**src/rtl/bcd_display_scanner_pkg.sv**
```systemverilog
// Shared glyphs, digit-enable patterns and digit-triple type for the 3-digit scanner.
package bcd_display_scanner_pkg;

  // Segment glyphs, bit order {g,f,e,d,c,b,a}, active-high
  localparam logic [6:0] SEG_0     = 7'b0111111;
  localparam logic [6:0] SEG_1     = 7'b0000110;
  localparam logic [6:0] SEG_2     = 7'b1011011;
  localparam logic [6:0] SEG_3     = 7'b1001111;
  localparam logic [6:0] SEG_4     = 7'b1100110;
  localparam logic [6:0] SEG_5     = 7'b1101101;
  localparam logic [6:0] SEG_6     = 7'b1111101;
  localparam logic [6:0] SEG_7     = 7'b0000111;
  localparam logic [6:0] SEG_8     = 7'b1111111;
  localparam logic [6:0] SEG_9     = 7'b1101111;
  localparam logic [6:0] SEG_DASH  = 7'b1000000;
  localparam logic [6:0] SEG_BLANK = 7'b0000000;

  // One-cold digit enables, bit0 = units
  localparam logic [2:0] AN_U = 3'b110;
  localparam logic [2:0] AN_T = 3'b101;
  localparam logic [2:0] AN_H = 3'b011;

  typedef struct packed {
    logic [3:0] h;
    logic [3:0] t;
    logic [3:0] u;
  } bcd3_t;

  // Digit index -> digit-enable pattern
  function automatic logic [2:0] an_of(input logic [1:0] i);
    case (i)
      2'd0:    an_of = AN_U;
      2'd1:    an_of = AN_T;
      default: an_of = AN_H;
    endcase
  endfunction

endpackage

```
**src/rtl/bcd_display_scanner_seg7_decoder.sv**
```systemverilog
// Combinational BCD nibble to seven-segment glyph; non-BCD shows a dash.
module seg7_decoder
  import bcd_display_scanner_pkg::*;
(
  input  logic [3:0] val,
  input  logic       blank,
  output logic [6:0] seg
);

  // Glyph lookup, blank overrides everything
  always_comb begin
    seg = SEG_DASH;
    if (blank) seg = SEG_BLANK;
    else begin
      case (val)
        4'd0:    seg = SEG_0;
        4'd1:    seg = SEG_1;
        4'd2:    seg = SEG_2;
        4'd3:    seg = SEG_3;
        4'd4:    seg = SEG_4;
        4'd5:    seg = SEG_5;
        4'd6:    seg = SEG_6;
        4'd7:    seg = SEG_7;
        4'd8:    seg = SEG_8;
        4'd9:    seg = SEG_9;
        default: seg = SEG_DASH;
      endcase
    end
  end

endmodule

```
**src/rtl/bcd_display_scanner.sv**
```systemverilog
// Time-multiplexed 3-digit seven-segment scanner with frame-aligned double buffering
// and optional leading-zero blanking.
module bcd_display_scanner
  import bcd_display_scanner_pkg::*;
#(
  parameter int DIV = 4,
  parameter bit LZB = 1'b1
) (
  input  logic       clk,
  input  logic       rst,
  input  logic       load,
  input  logic [3:0] d100,
  input  logic [3:0] d10,
  input  logic [3:0] d1,
  output logic [6:0] seg,
  output logic [2:0] an,
  output logic       pending,
  output logic       frame
);

  localparam int CW = $clog2(DIV);

  logic [CW-1:0] cnt;
  logic [1:0]    idx, nidx;
  logic          tick, bnd, blank;
  bcd3_t         pbuf, active, nact, din;
  logic [3:0]    dval;
  logic [6:0]    seg_d;

  assign din  = {d100, d10, d1};
  assign tick = (cnt == CW'(DIV - 1));
  assign bnd  = tick && (idx == 2'd2);
  assign nidx = (idx == 2'd2) ? 2'd0 : idx + 2'd1;

  // Value visible after this edge; the first digit of a new frame must already
  // see the committed value, so decode looks through the commit.
  always_comb begin
    nact = active;
    if (bnd) begin
      if (load)         nact = din;
      else if (pending) nact = pbuf;
    end
  end

  // Pick the digit for the next index and decide leading-zero blanking
  always_comb begin
    dval  = nact.u;
    blank = 1'b0;
    case (nidx)
      2'd1: begin
        dval  = nact.t;
        blank = LZB && (nact.h == 4'd0) && (nact.t == 4'd0);
      end
      2'd2: begin
        dval  = nact.h;
        blank = LZB && (nact.h == 4'd0);
      end
      default: ;
    endcase
  end

  seg7_decoder u_dec (
    .val   (dval),
    .blank (blank),
    .seg   (seg_d)
  );

  // Prescaler and digit index
  always_ff @(posedge clk or negedge rst) begin
    if (!rst) begin
      cnt <= '0;
      idx <= 2'd0;
    end else begin
      cnt <= tick ? '0 : cnt + 1'b1;
      if (tick) idx <= nidx;
    end
  end

  // Pending buffer, active value and frame pulse; a boundary always clears pending
  always_ff @(posedge clk or negedge rst) begin
    if (!rst) begin
      pbuf    <= '0;
      active  <= '0;
      pending <= 1'b0;
      frame   <= 1'b0;
    end else begin
      if (load) pbuf <= din;
      if (bnd)       pending <= 1'b0;
      else if (load) pending <= 1'b1;
      active <= nact;
      frame  <= bnd;
    end
  end

  // Registered display outputs, updated together on each dwell tick
  always_ff @(posedge clk or negedge rst) begin
    if (!rst) begin
      seg <= SEG_0;
      an  <= AN_U;
    end else if (tick) begin
      seg <= seg_d;
      an  <= an_of(nidx);
    end
  end

endmodule

```
**config.mk**
```make
export PLATFORM = ihp-sg13g2
export DESIGN_NAME = bcd_display_scanner
export DESIGN_NICKNAME = d
export VERILOG_FILES = /design/src/rtl/bcd_display_scanner_pkg.sv /design/src/rtl/bcd_display_scanner_seg7_decoder.sv /design/src/rtl/bcd_display_scanner.sv
export SDC_FILE = /design/constraint.sdc
export NUM_CORES = 1
export LEC_CHECK = 0
export ABC_AREA = 1
export BUFFER_PORTS_ARGS = -buffer_cell sg13g2_buf_4
export CORE_AREA = 20 20 115 118
export CTS_CLUSTER_DIAMETER = 80
export DETAILED_ROUTE_END_ITERATION = 12
export DIE_AREA = 0 0 135 138
export GPL_TIMING_DRIVEN = 0
export PLACE_DENSITY = 0.6
export SYNTH_ARGS = -nofsm -noshare
export SYNTH_HDL_FRONTEND = slang
export SYNTH_SLANG_ARGS = --single-unit
```
**constraint.sdc**
```tcl
create_clock -name clk -period 1.9 [get_ports clk]
set_input_delay 0.19 -clock clk [delete_from_list [all_inputs] [get_ports clk]]
set_output_delay 0.19 -clock clk [all_outputs]
set_load 0.01 [all_outputs]
```
# Word level (Yosys, flattened, before mapping)
# Memories as Yosys holds them, arrays and structs flattened.
# Index checks and enable logic that the tools add are counted.
# op_classes
n_addsub	2
mul	0
div	0
magnitude_cmp	0
eq_ne	4
n_shift	0
muxes	11
bitwise	0
reduce_logical	6
# ops
cell	n
12-bit two-way mux	3
4-bit logical NOT	2
4-bit case mux with 2 select lines	1
7-bit two-way mux	1
2-bit == test, second input constant	3
3-bit case mux with 2 select lines	1
2-bit by 1-bit adder with 2-bit output, second input constant	2
2-bit two-way mux	2
2-bit by 1-bit == test with 1-bit output, second input constant	1
1-bit logical AND	2
2-bit logical NOT	1
1-bit two-way mux	2
1-bit case mux with 2 select lines	1
2-bit nonzero test	1
# word_totals
register_bits	40
latch_bits	0
ramBits	0
mem_bits_ro	112
in_bits	15
out_inout_bits	12
word_cells	36
n_memories	1
# mem_list
name	words	width	read_ports	rd_ports_with_merged_regs	wr	line	rtl
(name not given)	16	7	1	0	0	bcd_display_scanner_seg7_decoder.sv:15	case (val)

# Logic depth before layout (Yosys ltp)
# Gate-level depths: netlist of run 1.
# logic_depth
ltp_word	7
mapped_depth	14
mapped_depth_nobuf	14

# Cells and area by module
# From an unflattened synthesis of run 1, not the netlist that was laid out.
# unflattened
cells_unflattened	207
hier_area_um2	3438.3
# modules_own_cells
mod	n_inst	cells_each	area_each_um2	seq_area_each_um2
bcd_display_scanner	1	177	3160.7	1959.6
seg7_decoder	1	30	277.6	0.0

# Worst setup path before layout of run 1
# OpenSTA, ideal clock, no wires.
# synth_timing
path_kind	register to register
startpoint	reg cnt[0]
endpoint	reg seg[3]
setup_time_ns	0.124
arrival_ns	1.209
required_ns	1.776
path_slack_ns	0.567
path_stages_with_launch	11
path_buffers	1
synth_period_minus_slack_ns	1.333
path_cell_list	dfrbpq_1 -> nand2_2 -> nor3_2 -> buf_8 -> nand2_1 -> nand3_1 -> nand3_1 -> nor2_2 -> nor2_1 -> nor2_2 -> a21oi_1
# synth_via
elab_chain_len	7
elab_cells_between_ends	10
classes_between	eq/ne (1); mux (4); reduce/logical (4); memory (1)
# synth_lines
item	line	rtl
from (decl)	bcd_display_scanner.sv:23	logic [CW-1:0] cnt;
from (signal assigned)	bcd_display_scanner.sv:74	cnt <= tick ? '0 : cnt + 1'b1;
2-bit == test (*)	bcd_display_scanner.sv:31	assign tick = (cnt == CW'(DIV - 1));
branches (longest 6 deep; another with memory read 16 x 7 bit)	--	
to (signal assigned)	bcd_display_scanner.sv:101	seg <= seg_d;
to (decl)	bcd_display_scanner.sv:15	output logic [6:0] seg,
# Mark *: on every way between the ends.
# A chain may end at the register's enable or synchronous reset.

==> results.md, run 1 <==
- Vias in the first global route: 1,550
- Top routing layer in use: Metal4
- Final GP Congestion: 0.473
- CTS Hold Bufs: 0
- R2R depth: 12
- Cells after Synth: 230
- Worst-path clk slew: 40 ps
- Starting Density: 39.3%
- Syn avg cell area: 15.3 um2
- Ranking of synthesized cells by area: dfrbpq_1 56%, nand2_1 9.1%, nand2b_1 6.5%
- Critical Path Sink Type: register
- WL/cell: 20.9 um
- F_max: 578 MHz
- Pint: 1.44 mW
- Wl on Metal2: 3210 um
- Via density: 5.32
- Syn_nets: 245
- CP endpoint: seg[3]
- First-pass GRT wire length: 9490 um
- Outcome: completed
- Worst-Margin Slew: 233 ps
- Num CTS Buffers: 9
- Tap cells: 0
- I/O Pins: 27
- DRC: 0
- Top cell type's share of synthesized area: 55.8%
- Slew Viols, Final: 0
- Most common cell after layout, fill and taps aside: nand2_1
- Fraction of layout cells with a size suffix above 1: 16.5%
- Global Route Usage Sum: 4.69%
- Worst min path class: primary input to register
- Fin. Hold Viols: 0
- Final Setup Violations: 0
- Final #Nets: 295
- Skew final: 4.87 ps
- Max-Cap Viols: 0
- Critical Path RT: 2000 ps
- CP Class: register to register
- Filler cells: 557
- Tmin final: 1730 ps
- Vias: 1,480
- Post-DP HPWL: 4450 um
- Sw Pwr: 282 uW
- Clock Power Share: 20.7%
- Switch share: 16.3%
- Sink Count: 40
- CP Data Arrival Time: 1830 ps
- Synth-to-layout area growth: 17.1%
- Commonest cells after routing, fill and taps aside: 44 x nand2_1, 40 x dfrbpq_1, 36 x inv_1
- Metal3 wire length: 2550 um
- Iter 0 DRT Violations: 80
- Max-fanout violation count: 0
- CP max stage cell: dfrbpq_1
- Antenna Diode Count: 0
- Yosys cell types: 20
- Die height: 138 um
- Grt total ovfl: 0
- Largest net degree at the start of global routing: 9
- Buffers on Ports: 25
- Total Wirelength: 5810 um
- Logic gate share of total power: 9.7%
- CTS tree: done
- Reg-to-reg endpoint: seg[3]
- Post-route ant nets: 0
- Post-route cell area: 4110 um2
- Critical Path Start Type: register
- Core Rows: 25
- Worst path cell trace: buf_8 -> buf_2 -> nand2_1 -> nor3_2 -> buf_8 -> buf_2 -> o21ai_1 -> nand2_1 -> nand3_1 -> a21oi_1 -> nand3_1 -> a21oi_1
- Metal4 WL: 46 um
- DRT Pass-1 Iters: 4
- Total power: 1.73 mW
- R2r setup slk: 170 ps
- Max stage delay on crit path: 190 ps
- Max-slew headroom: 90.7%
- Post-synthesis cell area: 3510 um2
- PD cells: 420 nW/um2
- Initial antenna violation count: 0
- Flop pwr share: 69.5%
- Clk Latency, worst-skew pair: 230 ps
- Die area: 18,600 um2
- H-tree levels: 3
- R2R Path Start: idx[1]
- Cell taking the most area after synthesis: dfrbpq_1
- Longest Clk Path Bufs: 2
- Final period util: 91.1%
- Yosys warns: 1
- Critical path fanouts, max: 8
- Leakage: 321 nW
- Finished Core Util: 46.0%
- CTS Root Cell: buf_4
- Die X: 135 um
- Yosys reg bits: 40
- DP Area: 3970 um2
- Core Footprint: 8940 um2
- Critical path launch point: idx[1]
- VDD IR max: 6.42 mV
- Final Hold Slack: 155 ps
- RSZ-0062 raised after global routing: no
- Post-synthesis sequential area ratio: 55.8%
[worst max-delay path: cells and delay by family, from the launching register on]
family	cells	cell delay (ps)
compound gates	3	380
buf+inv	4	430
simple gates	5	620
flops	1	190
[routing by layer]
metal / vias up / GRT usage, %
Metal5: - / 0
Metal3: 12 / 7.71
Metal1: 832 / -
Metal2: 636 / 11.4
Metal4: 0 / 0
[layout make-up]
type / instances / area [um2] / area share, %
repair buffers: 39 / 468 / 11.4
inverters: 36 / 196 / 4.77
multi-input cells: 148 / 1260 / 30.7
plain buffers: 6 / 92.5 / 2.25
flip-flops and latches: 40 / 1960 / 47.7
clock buffers: 9 / 131 / 3.18
[synthesized netlist by cell type, drive strengths merged]
cell    count
nor2b       5
o21ai      12
dfrbpq     40
buf         6
nor3        2
xor2        1
and2        5
nand2      47
nand3      16
nand2b     25
inv        36
mux2        1
a21oi       9
nor2       24
a22oi       1
[power groups by stage]
stage | Clock [mW] | Combinational (mW) | Sequential, mW
floorplan | 0 | 0.0938 | 1.21
global placement | 0 | 0.163 | 1.21
detailed placement | 0 | 0.169 | 1.21
CTS | 0.367 | 0.171 | 1.20
global route | 0.398 | 0.189 | 1.20
finish | 0.358 | 0.168 | 1.20
[through the flow]
| step | instances | setup slack (ps) | TNS, ps |
|---|---|---|---|
| after floorplan | 230 | 567 | 0 |
| after global placement | 255 | 275 | 0 |
| after detailed placement | 268 | -123 | -508 |
| after CTS | 278 | 65.4 | 0 |
| after global routing | 278 | 3.66 | 0 |
| final | 278 | 169 | 0 |
[registers in the layout, summed over array words and instances, names as in the netlist]
signal   cells
pbuf        12
an           3
idx          2
cnt          2
pending      1
frame        1
seg          7
active      12
[cells by family after synthesis]
| logic type | share of synthesized area (%) |
|---|---|
| AO/OA/AOI/OAI | 5.89 |
| XOR/XNOR | 0.414 |
| buffers and inverters | 8.22 |
| flip-flops | 55.8 |
| multiplexers | 0.517 |
| AND/OR/NAND/NOR | 29.1 |
[how the worst min path moves through the flow]
| stage | from | endpoint | slack, ps | cells after the start |
|---|---|---|---|---|
| 2_1_floorplan | cnt[1] | cnt[1] | 260 | 1 |
| 3_3_place_gp | cnt[1] | cnt[1] | 270 | 1 |
| 3_5_place_dp | cnt[0] | cnt[0] | 270 | 1 |
| 4_1_cts | d1[3] | pbuf[3] | 150 | 3 |
| 5_1_grt | d1[3] | pbuf[3] | 140 | 3 |
| 6_report | d1[3] | pbuf[3] | 160 | 3 |
[repair_timing]
action | 4_1_cts | 5_1_grt
resized for setup | 1 | 1
endpoints found under the hold margin | 0 | 0
endpoints found under the setup margin | 7 | 6
pin swaps | 1 | 0
setup buffers | 1 | 0
Power figures use the tool's default switching activity.
==> run 2: changes to the inputs <==
- CELL_PAD_IN_SITES_DETAIL_PLACEMENT: default -> 1
- CELL_PAD_IN_SITES_GLOBAL_PLACEMENT: default -> 2
- CORE_AREA: 20 20 115 118 -> 20 20 119 122
- DIE_AREA: 0 0 135 138 -> 0 0 139 142
- PLACE_DENSITY: 0.6 -> 0.8
==> run 2 against run 1 <==
  * Critical path depth rose by 1
  * Clock power down 1%
  * Via count is 2.3% higher
  * Core utilization down 3.3 points
  * Cell count grew 0.36%
  * Combinational power hardly changed
  * Highest routed layer unchanged
  * Critical endpoint is now seg[1]
  * Maximum frequency up 0.76%
  * Sequential share of layout area decreased by 0.25 points
  * Design area rose by 0.53%
  * Global-route usage increased by 0.10 points
  * First-iteration DRC count fell by 69%
  * Routed wire length grew 9.5%
==> results.md, run 2 (synthesized netlist as in run 1, its figures left out) <==
- Final GP Congestion: 0.472 (about the same)
- Finished Layout Cells: 279 (+0.36%)
- Critical Path RT: 2000 ps (about the same)
- Longest Clk Path Bufs: 2 (unchanged)
- Leakage: 340 nW (+5.7%)
- Most common cell after layout, fill and taps aside: nand2_1
- DP Cell Count: 268 (unchanged)
- R2R depth: 13 (+1)
- Sink Count: 40 (unchanged)
- Total Neg Setup Slack: 0 ps (unchanged)
- Worst min path class: primary input to register
- Worst-path clk slew: 40 ps (about the same)
- VDD IR max: 3.77 mV (-41%)
- CTS Hold Bufs: 0 (unchanged)
- Max-Cap Viols: 0 (unchanged)
- Final #Nets: 296 (+0.34%)
- Critical path launch point: idx[1]
- F_max: 582 MHz (+0.76%)
- PD cells: 418 nW/um2 (-0.58%)
- Fraction of layout cells with a size suffix above 1: 17.6% (+1.0 points)
- Critical Path Start Type: register
- Starting Density: 36.3% (-3.0 points)
- Final period util: 90.4% (-0.69 points)
- Skew final: 2.61 ps (-2.26 ps)
- Worst-Margin Slew: 245 ps (+12.2 ps)
- Critical path fanouts, max: 8 (unchanged)
- Critical Path Sink Type: register
- Min-delay src: d10[3]
- Multi-input gate area: 1270 um2 (+0.43%)
- Vias: 1,514 (+2.3%)
- WL/cell: 22.8 um (+9.2%)
- Register area: 1960 um2 (unchanged)
- CP endpoint: seg[1]
- CP Class: register to register
- Num CTS Buffers: 9 (unchanged)
- Die area: 19,700 um2 (+5.9%)
- Buffers on Ports: 25 (unchanged)
- Filler cells: 709 (+27%)
- Outcome: completed
- Via density: 5.43 (+1.9%)
- DRC: 0 (unchanged)
- Iter 0 DRT Violations: 25 (-69%)
- Vias in the first global route: 1,708 (+10%)
- Tmin final: 1720 ps (-13.1 ps)
- First-pass GRT wire length: 10,500 um (+10%)
- R2r setup slk: 180 ps (about the same)
- Core Footprint: 9670 um2 (+8.2%)
- Post-route ant nets: 0 (unchanged)
- RSZ-0062 raised after global routing: no
- Largest regs: active: 12 flops, pbuf: 12 flops, seg: 7 flops
- Reg-to-reg endpoint: seg[1]
- CP Data Arrival Time: 1820 ps (about the same)
- I/O Pins: 27 (unchanged)
- Max-slew headroom: 90.2% (-0.49 points)
- Clk Latency, worst-skew pair: 220 ps (about the same)
- Total power: 1.72 mW (about the same)
- DRT Pass-1 Iters: 4 (unchanged)
- Core Rows: 26 (+4.0%)
- Synth-to-layout area growth: 17.7%
- Max-fanout violation count: 0 (unchanged)
- Die X: 139 um (+3.0%)
- Final Setup Violations: 0 (unchanged)
- Global Route Usage Sum: 4.79% (+0.10 points)
- R2R Path Start: idx[1]
- Final Hold Slack: 154 ps (-1.04 ps)
- Largest net degree at the start of global routing: 9 (unchanged)
- Post-DP HPWL: 5020 um (+13%)
- Initial antenna violation count: 0 (unchanged)
- Grt total ovfl: 0 (unchanged)
- Total Wirelength: 6360 um (+9.5%)
- Slew Viols, Final: 0 (unchanged)
- Die height: 142 um (+2.9%)
- Tap cells: 0 (unchanged)
- CTS Root Cell: buf_4
- H-tree levels: 3 (unchanged)
- CTS tree: done
- Fin. Hold Viols: 0 (unchanged)
- Commonest cells after routing, fill and taps aside: 44 x nand2_1, 40 x dfrbpq_1, 36 x inv_1
- Antenna Diode Count: 0 (unchanged)
==> run 2: cell types whose count changed in the layout (fill, tap and decap cells not counted), sizes merged <==
cell	previous run	this run
buf	54	55
==> run 2: area by class of cell <==
class	count	share of cell area (%)
buffer	6	2.24
clock buffer	9	3.16
inverter	36	4.75
multi-input combinational	148	30.7
sequential	40	47.5
timing repair buffer	40	11.7
==> run 2: critical path, cell delays in order, from the launching register on <==
cell      delay [ps]
dfrbpq_1         200
buf_8             80
buf_2            120
nand2_1          100
nor3_2           180
buf_8            120
buf_2            120
nand2_1           90
nand3_1           70
nand3_1          160
nor2_2           110
nor2_1            60
nor2_2           110
a21oi_1           80
==> run 2: metal layers <==
metal / vias up / wire (um) / global-route usage, %
Metal5: - / 0 / 0
Metal4: 0 / 10 / 0
Metal3: 4 / 2850 / 7.52
Metal2: 674 / 3500 / 12.3
Metal1: 836 / - / -
==> run 2: stage by stage <==
step / util (%) / setup slack (ps) / instance area, um2
after CTS: 42.6 / 10.5 / 4120
after global placement: 40.0 / 227 / 3870
after floorplan: - / 567 / 3510
after detailed placement: 41.0 / -159 / 3970
final: 42.7 / 182 / 4130
after global routing: 42.7 / 6.32 / 4130
==> run 2: worst min path at each step <==
stage	to	slack (ps)	cells after the start
after CTS	pbuf[7]	150	3
after detailed placement	cnt[1]	270	1
after floorplan	cnt[1]	260	1
after global routing	pbuf[7]	160	3
after global placement	cnt[1]	270	1
final	pbuf[7]	150	3
==> run 2: what timing repair did <==
action                                  CTS  global route
pin swaps                                 2             1
cloned                                    0             0
setup buffers                             2             0
endpoints found under the setup margin    7             7
resized for setup                         1             3
==> run 2: report_power, final <==
group	internal, mW	switching, mW	total [mW]
sequential	1.19	0.0122	1.20
clock	0.173	0.179	0.353
combinational	0.0838	0.0876	0.171
total	1.45	0.279	1.72
==> run 3: changes to the inputs <==
- CORE_AREA: 20 20 119 122 -> 20 20 117 120
- DIE_AREA: 0 0 139 142 -> 0 0 137 140
- SYNTH_HIERARCHICAL: default -> 1
==> run 3 against run 2 <==
  * Flip-flop and latch count stayed put
  * Core utilization increased by 2.5 points
  * Highest routed layer is now Metal3
  * Clock power hardly changed
  * Global-route usage decreased by 0.49 points
  * Die area down 2.8%
  * Worst hold slack improved by 2.1 ps
  * Register-to-register slack about the same
  * Maximum frequency up 0.66%
  * Cell count shrank 7.2%
==> results.md, run 3 <==
- Outcome: completed
- Cells after Synth: 207 (-10%)
- Post-route cell area: 4120 um2 (-0.18%)
- Flop pwr share: 69.2% (-0.4 points)
- Critical Path Sink Type: register
- Worst min path class: primary input to register
- Worst slack, placed: -198 ps (-39.7 ps)
- RSZ-0062 raised after global routing: no
- Tap cells: 0 (unchanged)
- Total Wirelength: 5680 um (-11%)
- Final Hold Slack: 157 ps (+2.15 ps)
- Syn_nets: 222 (-9.4%)
- Filler cells: 621 (-12%)
- Pint: 1.46 mW (+1.1%)
- Post-synth top flop: dfrbpq_1
- Metal3 wire length: 2590 um (-9.2%)
- Core Footprint: 9120 um2 (-5.7%)
- Post-synth top cells: 43 x nand2_1, 40 x dfrbpq_1, 29 x inv_1
- Cell taking the most area after synthesis: dfrbpq_1
- Longest Clk Path Bufs: 2 (unchanged)
- DP Area: 3910 um2 (-1.4%)
- Core Rows: 25 (-3.8%)
- Post-route ant nets: 0 (unchanged)
- Via density: 5.33 (-1.8%)
- Die area: 19,200 um2 (-2.8%)
- Finished Layout Cells: 259 (-7.2%)
- Buffers on Ports: 26 (+4.0%)
- Clk Latency, worst-skew pair: 220 ps (about the same)
- Most frequent cell after synthesis: nand2_1
- Die X: 137 um (-1.4%)
- CTS Hold Bufs: 0 (unchanged)
- Finished Core Util: 45.2% (+2.5 points)
- CP max stage cell: dfrbpq_1
- CP Class: register to register
- Top cell type's share of synthesized area: 57.0% (+1.1 points)
- Switch share: 16.3% (+0.17 points)
- Fin. Hold Viols: 0 (unchanged)
- CTS tree: done
- WL/cell: 21.9 um (-3.8%)
- Starting Density: 37.7% (+1.4 points)
- PD cells: 424 nW/um2 (+1.5%)
- Fraction of layout cells with a size suffix above 1: 25.9% (+8.3 points)
- DP Cell Count: 246 (-8.2%)
- Largest net degree at the start of global routing: 9 (unchanged)
- Max-fanout violation count: 0 (unchanged)
- Post-synthesis cell area: 3440 um2 (-2.0%)
- Critical Path RT: 2000 ps (about the same)
- Worst path cell trace: buf_8 -> buf_4 -> nand2_2 -> nor2_2 -> nand2_2 -> buf_4 -> buf_4 -> nand2b_1 -> nand2_1 -> inv_1 -> nand2_1 -> nand3_1 -> buf_4 -> inv_4 -> a21oi_2 -> nand2_2 -> nand2_2 -> nand2_2 -> a21oi_1 -> o21ai_1
- DRC: 0 (unchanged)
- Final period util: 89.8% (-0.59 points)
- Yosys cell types: 21 (+5.0%)
- Sw Pwr: 286 uW (+2.4%)
- Vias: 1,380 (-8.9%)
- Post-DP HPWL: 4550 um (-9.4%)
- Post-synthesis sequential area ratio: 57.0% (+1.1 points)
- First-pass GRT wire length: 9140 um (-13%)
- Synth-to-layout area growth: 19.9%
- Max-slew headroom: 88.7% (-1.6 points)
- Ranking of synthesized cells by area: dfrbpq_1 57%, nand2_1 9.1%, mux2_1 5.3%
- Yosys warns: 4 (+3)
- Most Frequent Cell on Critical Path: nand2_2
- Max-Cap Viols: 0 (unchanged)
- Syn avg cell area: 16.6 um2 (+8.9%)
- VDD IR max: 4.19 mV (+11%)
- Num CTS Buffers: 9 (unchanged)
- Largest regs: active: 12 flops, pbuf: 12 flops, seg: 7 flops
- Worst-Margin Slew: 284 ps (+39.2 ps)
- CP Data Arrival Time: 1810 ps (about the same)
- Antenna Diode Count: 0 (unchanged)
- Iter 0 DRT Violations: 27 (+8.0%)
- Critical Path Start Type: register
- I/O Pins: 27 (unchanged)
- Die height: 140 um (-1.4%)
- Wl on Metal2: 3090 um (-12%)
- Metal4 WL: 0 um (-100%)
- Grt total ovfl: 0 (unchanged)
- Initial antenna violation count: 0 (unchanged)
- F_max: 586 MHz (+0.66%)
- Logic gate share of total power: 10.7% (+0.8 points)
- Final worst setup slack: 193 ps (+11.2 ps)
- Critical path fanouts, max: 8 (unchanged)
- Vias in the first global route: 1,536 (-10%)
- CTS Root Cell: buf_4
- Clock Power Share: 20.2% (-0.3 points)
- Tmin final: 1710 ps (-11.2 ps)
- Global Route Usage Sum: 4.30% (-0.49 points)
- Sink Count: 40 (unchanged)
- Total power: 1.75 mW (+1.3%)
- Final GP Congestion: 0.488 (+3.3%)
- Most common cell after layout, fill and taps aside: buf_4
- Slew Viols, Final: 0 (unchanged)
- Total Neg Setup Slack: 0 ps (unchanged)
- Yosys reg bits: 40 (unchanged)
- Commonest cells after routing, fill and taps aside: 44 x buf_4, 43 x nand2_1, 40 x dfrbpq_1
- Final Setup Violations: 0 (unchanged)
- Skew final: 6.40 ps (+3.80 ps)
- Final #Nets: 276 (-6.8%)
- H-tree levels: 3 (unchanged)
- Max stage delay on crit path: 190 ps (about the same)
- Leakage: 318 nW (-6.4%)
- DRT Pass-1 Iters: 4 (unchanged)
- Worst-path clk slew: 40 ps (about the same)
-- run 3: cell count changes in the layout (fill, tap and decap cells not counted), sizes merged --
| cell | delta |
|---|---|
| mux2 | +9 |
| a21oi | +3 |
| o21ai | +3 |
| buf | +2 |
| inv | -3 |
| a22oi | -1 |
| nand3 | -9 |
| and2 | -5 |
| nor2b | -4 |
| nand2 | +7 |
| nand2b | -12 |
| nor2 | -10 |
-- run 3: final cells by class --
cell class,instances,area (um2),share of cell area [%]
Multi-Input combinational cell,129,1210,29.3
Clock buffer,9,131,3.17
Sequential cell,40,1960,47.5
Buffer,5,68.9,1.67
Timing Repair Buffer,43,553,13.4
Inverter,33,201,4.89
-- run 3: per-layer routing --
metal	part of all wire [%]	track usage, %
Metal5	0	0
Metal4	0	0
Metal3	46	6.89
Metal2	54	10.8
-- run 3: power groups by stage --
stage                     registers [mW]  logic, mW  clock network [mW]
final                               1.21      0.186               0.353
after global routing                1.21      0.209               0.397
after CTS                           1.21      0.191               0.366
after detailed placement            1.22      0.183                   0
after global placement              1.22      0.176                   0
after floorplan                     1.22      0.103                   0
-- run 3: kinds of logic after synthesis --
kind of cell	after synthesis	share of synthesized area (%)
simple gates	91	22.0
flops	40	57.0
buf+inv	38	7.86
compound gates	27	7.44
mux	10	5.28
xor+xnor	1	0.422
-- run 3: critical path: cells and delay by family (launching register included) --
family / cells / cell delay (ps)
DFF: 1 / 190
AOI/OAI and AO/OA: 3 / 220
and+or+nand+nor: 10 / 630
buffers and inverters: 7 / 570
-- run 3: final timing paths --
| path | cells past startpoint | to | from | slack, ps |
|---|---|---|---|---|
| max in group asynchronous | 3 | frame | rst | 1230 |
| setup / recovery | 20 | seg[3] | idx[1] | 190 |
| hold / removal | 3 | pbuf[10] | d100[2] | 160 |
| setup reg to reg | 20 | seg[3] | idx[1] | 190 |
| hold reg to reg | 1 | cnt[1] | cnt[1] | 290 |
| min in group asynchronous | 2 | seg[6] | rst | 370 |
-- run 3: repair_timing --
item                                    4_1_cts  5_1_grt
pin swaps                                     2        1
endpoints found under the setup margin        6        7
setup buffers                                 3        1
resized for setup                             2        7
cloned                                        0        0
